==> src/rtl/poly_eval_pkg.sv <==
// poly_eval_pkg: shared state codes, mux selects, ALU ops and control vector for poly_eval_core
package poly_eval_pkg;
  localparam int DEFAULT_WIDTH = 16;
  typedef enum logic [3:0] {
    IDLE = 4'd0,
    LDX  = 4'd1,
    MUL1 = 4'd2,
    ADD1 = 4'd3,
    MUL2 = 4'd4,
    ADD2 = 4'd5,
    DONE = 4'd6
  } state_t;
  localparam logic [1:0] M0_A = 2'd0, M0_H = 2'd1, M0_S = 2'd2, M0_ZERO = 2'd3;
  localparam logic [1:0] M1_X = 2'd0, M1_B = 2'd1, M1_C = 2'd2, M1_ZERO = 2'd3;
  localparam logic [1:0] M2_ALU = 2'd0, M2_ZERO = 2'd1;
  localparam logic OP_ADD = 1'b0, OP_MUL = 1'b1;
  typedef struct packed {
    logic [1:0] m0;
    logic [1:0] m1;
    logic [1:0] m2;
    logic       lx;
    logic       lh;
    logic       ls;
    logic       h;
  } ctrl_t;
endpackage

==> src/rtl/poly_eval_core_datapath.sv <==
// poly_eval_datapath: X/H/S registers, operand muxes and shared add/multiply ALU
//   ports: clk, rst (async high), a/b/c/x operands, ctrl vector in; result (S_REG) out;
//   ovf out only when POLY_OVF_EN is defined
module poly_eval_datapath
  import poly_eval_pkg::*;
#(
  parameter int WIDTH = DEFAULT_WIDTH
) (
  input  logic             clk,
  input  logic             rst,
  input  logic [WIDTH-1:0] a,
  input  logic [WIDTH-1:0] b,
  input  logic [WIDTH-1:0] c,
  input  logic [WIDTH-1:0] x,
  input  ctrl_t            ctrl,
  output logic [WIDTH-1:0] result
`ifdef POLY_OVF_EN
  ,
  output logic             ovf
`endif
);
`ifdef POLY_OVF_EN
  localparam int FW = 2 * WIDTH;
  logic ovf_q, ovf_d;
`else
  localparam int FW = WIDTH;
`endif
  logic [WIDTH-1:0] x_q, x_d, h_q, h_d, s_q, s_d, p, q, wr;
  logic [FW-1:0] full;
  always_comb begin
    p = ctrl.m0 == M0_A ? a : ctrl.m0 == M0_H ? h_q : ctrl.m0 == M0_S ? s_q : '0;
    q = ctrl.m1 == M1_X ? x_q : ctrl.m1 == M1_B ? b : ctrl.m1 == M1_C ? c : '0;
    full = ctrl.h == OP_MUL ? FW'(p) * FW'(q) : FW'(p) + FW'(q);
    wr = ctrl.m2 == M2_ZERO ? '0 : full[WIDTH-1:0];
    x_d = ctrl.lx ? x : x_q;
    h_d = ctrl.lh ? wr : h_q;
    s_d = ctrl.ls ? wr : s_q;
`ifdef POLY_OVF_EN
    ovf_d = ctrl.lx ? 1'b0
          : ovf_q | ((ctrl.lh | ctrl.ls) & (ctrl.m2 != M2_ZERO) & (|full[FW-1:WIDTH]));
`endif
  end
  always_ff @(posedge clk or posedge rst)
    if (rst) begin
      x_q <= '0;
      h_q <= '0;
      s_q <= '0;
`ifdef POLY_OVF_EN
      ovf_q <= 1'b0;
`endif
    end else begin
      x_q <= x_d;
      h_q <= h_d;
      s_q <= s_d;
`ifdef POLY_OVF_EN
      ovf_q <= ovf_d;
`endif
    end
  assign result = s_q;
`ifdef POLY_OVF_EN
  assign ovf = ovf_q;
`endif
endmodule

==> src/rtl/poly_eval_core.sv <==
// poly_eval_core: Horner evaluation of A*x^2+B*x+C with a control FSM over a shared-ALU datapath
//   ports: clk, rst (async high), w start pulse, a/b/c/x operands in; y state code,
//   result, done out; ovf out only when POLY_OVF_EN is defined
module poly_eval_core
  import poly_eval_pkg::*;
#(
  parameter int WIDTH = DEFAULT_WIDTH
) (
  input  logic             clk,
  input  logic             rst,
  input  logic             w,
  input  logic [WIDTH-1:0] a,
  input  logic [WIDTH-1:0] b,
  input  logic [WIDTH-1:0] c,
  input  logic [WIDTH-1:0] x,
  output logic [3:0]       y,
  output logic [WIDTH-1:0] result,
  output logic             done
`ifdef POLY_OVF_EN
  ,
  output logic             ovf
`endif
);
  state_t state_q, state_d;
  ctrl_t ctrl;
  always_comb begin
    state_d = IDLE;
    ctrl = '0;
    case (state_q)
      IDLE: state_d = w ? LDX : IDLE;
      LDX: begin
        ctrl.lx = 1'b1;
        state_d = MUL1;
      end
      MUL1: begin
        ctrl = '{m0: M0_A, m1: M1_X, m2: M2_ALU, lx: 1'b0, lh: 1'b1, ls: 1'b0, h: OP_MUL};
        state_d = ADD1;
      end
      ADD1: begin
        ctrl = '{m0: M0_H, m1: M1_B, m2: M2_ALU, lx: 1'b0, lh: 1'b1, ls: 1'b0, h: OP_ADD};
        state_d = MUL2;
      end
      MUL2: begin
        ctrl = '{m0: M0_H, m1: M1_X, m2: M2_ALU, lx: 1'b0, lh: 1'b1, ls: 1'b0, h: OP_MUL};
        state_d = ADD2;
      end
      ADD2: begin
        ctrl = '{m0: M0_H, m1: M1_C, m2: M2_ALU, lx: 1'b0, lh: 1'b0, ls: 1'b1, h: OP_ADD};
        state_d = DONE;
      end
      default: state_d = IDLE;
    endcase
  end
  always_ff @(posedge clk or posedge rst)
    if (rst) state_q <= IDLE;
    else state_q <= state_d;
  assign y = state_q;
  assign done = state_q == DONE;
  poly_eval_datapath #(.WIDTH(WIDTH)) u_dp (
    .clk(clk),
    .rst(rst),
    .a(a),
    .b(b),
    .c(c),
    .x(x),
    .ctrl(ctrl),
    .result(result)
`ifdef POLY_OVF_EN
    ,
    .ovf(ovf)
`endif
  );
endmodule

==> config.mk <==
export PLATFORM = ihp-sg13g2
export DESIGN_NAME = poly_eval_core
export DESIGN_NICKNAME = d
export VERILOG_FILES = /design/src/rtl/poly_eval_pkg.sv /design/src/rtl/poly_eval_core_datapath.sv /design/src/rtl/poly_eval_core.sv
export SDC_FILE = /design/constraint.sdc
export NUM_CORES = 1
export LEC_CHECK = 0
export ABC_AREA = 1
export BUFFER_PORTS_ARGS = -buffer_cell sg13g2_buf_2
export CAP_MARGIN = 25
export CORE_MARGIN = 18
export CORE_UTILIZATION = 40
export DETAILED_ROUTE_END_ITERATION = 8
export HOLD_SLACK_MARGIN = 0.02
export SYNTH_ARGS = -nofsm -noshare
export SYNTH_HDL_FRONTEND = slang
export SYNTH_HIERARCHICAL = 1
export SYNTH_SLANG_ARGS = --single-unit
==> constraint.sdc <==
create_clock -name clk -period 5.88 [get_ports clk]
set_input_delay 1.176 -clock clk [delete_from_list [all_inputs] [get_ports clk]]
set_output_delay 1.176 -clock clk [all_outputs]
set_load 0.005 [all_outputs]
==> results.yml, run 1 <==
yosys:
  netlist_top_cells_area: "dfrbpq_1 17%, nand2_1 14%, xnor2_1 12%"
  synth_cells: 1329
  synth_seq_cells: 51
  synthFlopType: "dfrbpq_1"
  yosysMostFrequentCell: "nand2_1"
  synth_comb_area_leader: "simple AND/OR/NAND/NOR gates"
  synthTopCellsByCount: "278 x nand2_1, 175 x nor2_1, 116 x xnor2_1"
  synth_compound_area_frac: 0.1062
  synth_cell_types: 34
  synth_warnings: 4
  synth_top_area_share: 0.1707
  seq_area_frac_synth: 0.1707
  syn_avg_cell_area_um2: 11.01
  yosysTopAreaCell: "dfrbpq_1"
  synth-simple-area-share: 0.4250
  synth_area_um2: 14640
  synth_mux_area_frac: 0.01983
  synth_xor_area_frac: 0.1765
routing:
  ant_nets: 0
  wl_um: 32770
  dr_wl_metal3_um: 15060
  vias: 8165
  wl_metal2_um: 16800
  wl_metal4_um: 911
  viasPerCell: 5.762
  wl_per_cell_um: 23.13
  drt_iter0_markers: 408
  route.detailed.drc: 0
  drt-pass1-iter-count: 5
placed_design:
  finalWeightedCongestion: 0.5500
  hpwl_um: 28350
  portBuffers: 86
critical_path:
  path_class: "in -> reg"
  critPathLaunchType: "input pin"
  worstPathRequired_ns: 5.92
  setup.worst_path.end_class: "register"
  arrival_ns: 4.77
  crit_fanout: 7
clocking:
  hold_buffers: 0
  cts_setup_buffers: 0
  root_buffer: "buf_8"
  cts.clk_slew.worst_paths_ns: 0.03
  htreeDepth: 3
  cts-buffers-inserted: 9
  cts_tree: "done"
  clock_latency_ns: 0.17
  clk_path_buf_depth: 2
  cts_sinks: 51
  ctsResizeCount: 0
floorplan:
  rows: 50
  coreArea_um2: 36110
  initial_core_util: 0.4054
  die_w_um: 227.3
  die_area_um2: 51670
  taps: 0
  ios: 88
  die_height_um: 227.3
sta:
  slew_headroom: 0.6441
  max_freq_ghz: 0.2117
  slew_viol_final: 0
  period_needed_ns: 4.724
  setup_viol: 0
  setup_tns_ns: 0
  rsz0062_at_grt: "no"
  final.setup_skew_ns: 0.002466
  drv_fanout: 0
  finalHoldViolations: 0
  min_period_over_period: 0.8034
  max_slew.worst_pin.slew_ns: 0.8923
grt:
  grt.overflow.total: 0
  grt_max_degree: 15
  first_global_vias: 8210
  antenna_found_initial: 0
  grt_pass1_wl_um: 51120
  grt_use_total: 0.08366
layout:
  area_growth_syn_to_layout_pct: 4.078
  n_antenna_cell: 0
  nFillCells: 2422
  nets: 1481
  drive_gt1_frac: 0.1524
run_status:
  status: "finished clean"
worst_hold_path:
  worstHoldPathType: "reg -> reg"
run:
  maxCapViolations: 0
-- metrics by stage --
stage | std cells | cell area [um2] | utilization | hold slack, ns | worst slack, ns
floorplan | 1332 | 14660 | - | 0.2705 | 2.173
global placement | 1403 | 15000 | 0.4153 | 0.2847 | 1.065
detailed placement | 1403 | 15000 | 0.4153 | 0.2869 | 0.9958
CTS | 1417 | 15240 | 0.4220 | 0.2968 | 1.174
global route | 1417 | 15240 | 0.4220 | 0.3086 | 0.7444
finish | 1417 | 15240 | 0.4220 | 0.2970 | 1.156
-- sequential cells by signal, summed over array words and instances (netlist names) --
register / cells
u_dp/x_q: 16
y: 3
u_dp/result: 16
u_dp/h_q: 16
-- critical path, cell delays in order --
cell	delay (ns)
buf_2	0.06
a221oi_1	0.70
inv_1	0.38
nand2_1	0.10
nor3_1	0.09
nor2_1	0.12
xor2_1	0.19
xnor2_1	0.13
and2_1	0.13
nor2_1	0.06
nor2_1	0.14
a21oi_1	0.15
o21ai_1	0.18
a21oi_2	0.12
o21ai_1	0.21
nand2_1	0.11
nand2_2	0.06
nand2_2	0.07
nand2_1	0.08
nand2_2	0.06
nand2_2	0.04
nor2_1	0.03
nand3b_1	0.12
o21ai_1	0.06
nand2_1	0.09
a21oi_1	0.09
-- layer usage --
layer / part of all wire / track usage
Metal3: 0.46 / 0.1394
Metal5: 0 / 0
Metal2: 0.51 / 0.2000
Metal4: 0.028 / 0.001356
-- layout by cell type, fill, tap and decap left out, types with 12 or more instances in the layout --
| cell | count |
|---|---|
| nand2_1 | 278 |
| nor2_1 | 175 |
| xnor2_1 | 116 |
| nand3_1 | 103 |
| inv_1 | 103 |
| a21oi_1 | 93 |
| buf_2 | 86 |
| xor2_1 | 62 |
| dfrbpq_1 | 51 |
| nand2_2 | 47 |
| buf_1 | 42 |
| o21ai_1 | 36 |
| nand2b_1 | 31 |
| nor2_2 | 26 |
| nor2b_1 | 26 |
| and2_1 | 17 |
| mux2_1 | 16 |
| inv_2 | 13 |
| a22oi_1 | 12 |
| a21o_1 | 12 |
-- area by class of cell --
cell class	count	area, um2	area share
inverter	120	733.0	0.04811
tie	4	29.03	0.001905
clock buffer	9	212.3	0.01393
sequential	51	2498	0.1640
clock inverter	5	27.22	0.001786
multi-input combinational	1100	10650	0.6991
timing repair buffer	128	1085	0.07122
-- cell families after synthesis --
| kind of cell | after synthesis |
|---|---|
| buffers and inverters | 177 |
| XOR/XNOR | 178 |
| other | 1 |
| AO/OA/AOI/OAI | 160 |
| AND/OR/NAND/NOR | 746 |
| multiplexers | 16 |
| flip-flops | 51 |
-- path summary, 6_finish.rpt --
kind                                  start             end  slack [ns]  depth (start not counted)
worst min-delay path            u_dp/h_q[8]     u_dp/h_q[8]        0.30                          2
worst max-delay path                   c[0]    u_dp/h_q[13]        1.16                         26
worst max register to register         y[1]    u_dp/h_q[13]        1.19                         30
min in group asynchronous               rst            y[1]        1.26                          2
worst min register to register  u_dp/h_q[8]     u_dp/h_q[8]        0.30                          2
max in group asynchronous               rst  u_dp/result[8]        3.88                          5
Power of run 1 is not shown: default switching activity piles up to over one toggle a cycle in this logic, so the estimate is an artifact.
==> inputs of run 2 (changes only) <==
clock period = 4.6 ns   (was 5.88 ns; I/O delays follow)
==> run 2 against run 1 <==
Cell area rose by 0.82%. Cell count grew 1.1%. Non-clock buffer count rose by 15. Worst setup slack lost 0.68 ns. Hold slack about the same. Global-route usage decreased by 0.094 points. Critical path type is now reg -> reg. Critical endpoint is now u_dp/h_q[15].
==> results.yml, run 2 (same netlist as run 1, synthesis figures left out) <==
run_status:
  status: "finished clean"
routing:
  wl_metal4_um: 845
  dr.max_layer_used: "Metal4"
  wl_metal2_um: 16480
  route.detailed.drc: 0
  wl_um: 32200
  dr_wl_metal3_um: 14870
  wl_per_cell_um: 22.49
  viasPerCell: 5.773
  vias: 8267
  drt-pass1-iter-count: 5
  ant_nets: 0
  drt_iter0_markers: 329
floorplan:
  taps: 0
  ios: 88
  die_area_um2: 51670
  die_w_um: 227.3
  die_height_um: 227.3
  coreArea_um2: 36110
  initial_core_util: 0.4054
  rows: 50
sta:
  period_needed_ns: 4.122
  rsz0062_at_grt: "no"
  max_slew.worst_pin.slew_ns: 0.4259
  setup_viol: 0
  finalHoldViolations: 0
  setup_tns_ns: 0
  slew_viol_final: 0
  max_freq_ghz: 0.2426
  min_period_over_period: 0.8961
  slew_headroom: 0.8301
  final.setup_skew_ns: 0.002465
  drv_fanout: 0
layout:
  drive_gt1_frac: 0.1543
  final_cell_mix: "278 x nand2_1, 174 x nor2_1, 116 x xnor2_1"
  n_antenna_cell: 0
  final_common_cell: "nand2_1"
  nets: 1496
  area_growth_syn_to_layout_pct: 4.933
worst_hold_path:
  worstHoldPathType: "reg -> reg"
  hold_path_end: "u_dp/h_q[10]"
  hold_depth: 2
  min_from: "u_dp/h_q[10]"
grt:
  grt.overflow.total: 0
  grt_pass1_wl_um: 50710
  antenna_found_initial: 0
  grt_use_total: 0.08273
  grt_max_degree: 15
  first_global_vias: 8279
clocking:
  clk_path_buf_depth: 2
  root_buffer: "buf_8"
  clock_latency_ns: 0.18
  cts-buffers-inserted: 9
  cts.clk_slew.worst_paths_ns: 0.03
  cts_tree: "done"
  cts_sinks: 51
  htreeDepth: 3
critical_path:
  r2r_setup_slack_ns: 0.48
  r2r_end: "u_dp/h_q[15]"
  r2r_cells: 34
  critPathTopFamily: "simple AND/OR/NAND/NOR gates"
  r2r_start: "y[1]"
  path_class: "reg -> reg"
  worst_path_max_delay_cell: "dfrbpq_1"
  critPathLaunchType: "register"
  cp_num_buf_inv: 4
  max_stage_delay_ns: 0.24
  setup.worst_path.end_class: "register"
  arrival_ns: 4.18
  cpMostUsedCell: "nand2_2"
  worstPathRequired_ns: 4.66
  crit_fanout: 8
run:
  maxCapViolations: 0
placed_design:
  finalWeightedCongestion: 0.5578
  portBuffers: 86
  hpwl_um: 27910
-- run 2: cell types whose count changed in the layout (fill, tap and decap cells not counted), sizes merged --
cell / delta
buf: +15
-- run 2: worst register-to-register path, delay by kind of cell (launching register included) --
family                    cells  stage delay, ns
buffers and inverters         4            0.52
and+or+nand+nor              24            2.32
DFF                           1            0.24
AOI/OAI and AO/OA             1            0.13
xor gates and xnor gates      5            0.79
-- run 2: area by class of cell --
cell class                 count  area (um2)
clock buffer                   9       212.3
clock inverter                 5       27.22
fill                        2394       20750
inverter                     120       733.0
multi-input combinational   1100       10650
sequential                    51        2498
tie                            4       29.03
timing repair buffer         143        1207
-- run 2: routing by layer --
metal | global-route usage | vias to the layer above
Metal1 | - | 4408
Metal2 | 0.1966 | 3719
Metal3 | 0.1399 | 140
Metal4 | 0 | 0
Metal5 | 0 | -
-- run 2: how the worst max path moves through the flow --
| stage | cells past startpoint | to | slack, ns | from |
|---|---|---|---|---|
| CTS | 35 | u_dp/h_q[15] | 0.36 | y[1] |
| global route | 31 | u_dp/result[13] | 0.02 | y[1] |
| detailed placement | 34 | u_dp/h_q[15] | 0.33 | c[5] |
| floorplan | 29 | u_dp/h_q[15] | 1.15 | a[3] |
| global placement | 34 | u_dp/result[15] | 0.44 | c[5] |
| finish | 34 | u_dp/h_q[15] | 0.48 | y[1] |
-- run 2: through the flow --
| step | area [um2] | hold WS (ns) | util | setup slack [ns] | cells |
|---|---|---|---|---|---|
| final | 15360 | 0.2974 | 0.4254 | 0.4780 | 1432 |
| after global routing | 15360 | 0.3111 | 0.4254 | 0.02187 | 1432 |
| after CTS | 15300 | 0.2981 | 0.4236 | 0.3561 | 1425 |
| after detailed placement | 15060 | 0.2879 | 0.4170 | 0.3262 | 1411 |
| after global placement | 15060 | 0.2855 | 0.4170 | 0.4423 | 1411 |
| after floorplan | 14660 | 0.2705 | - | 1.149 | 1332 |
-- run 2: timing repair --
item,CTS,global route
hold buffers,0,0
setup endpoints to repair,0,10
setup buffers,0,7
gates resized for setup,0,2
Power of run 2 is left out for the same reason.
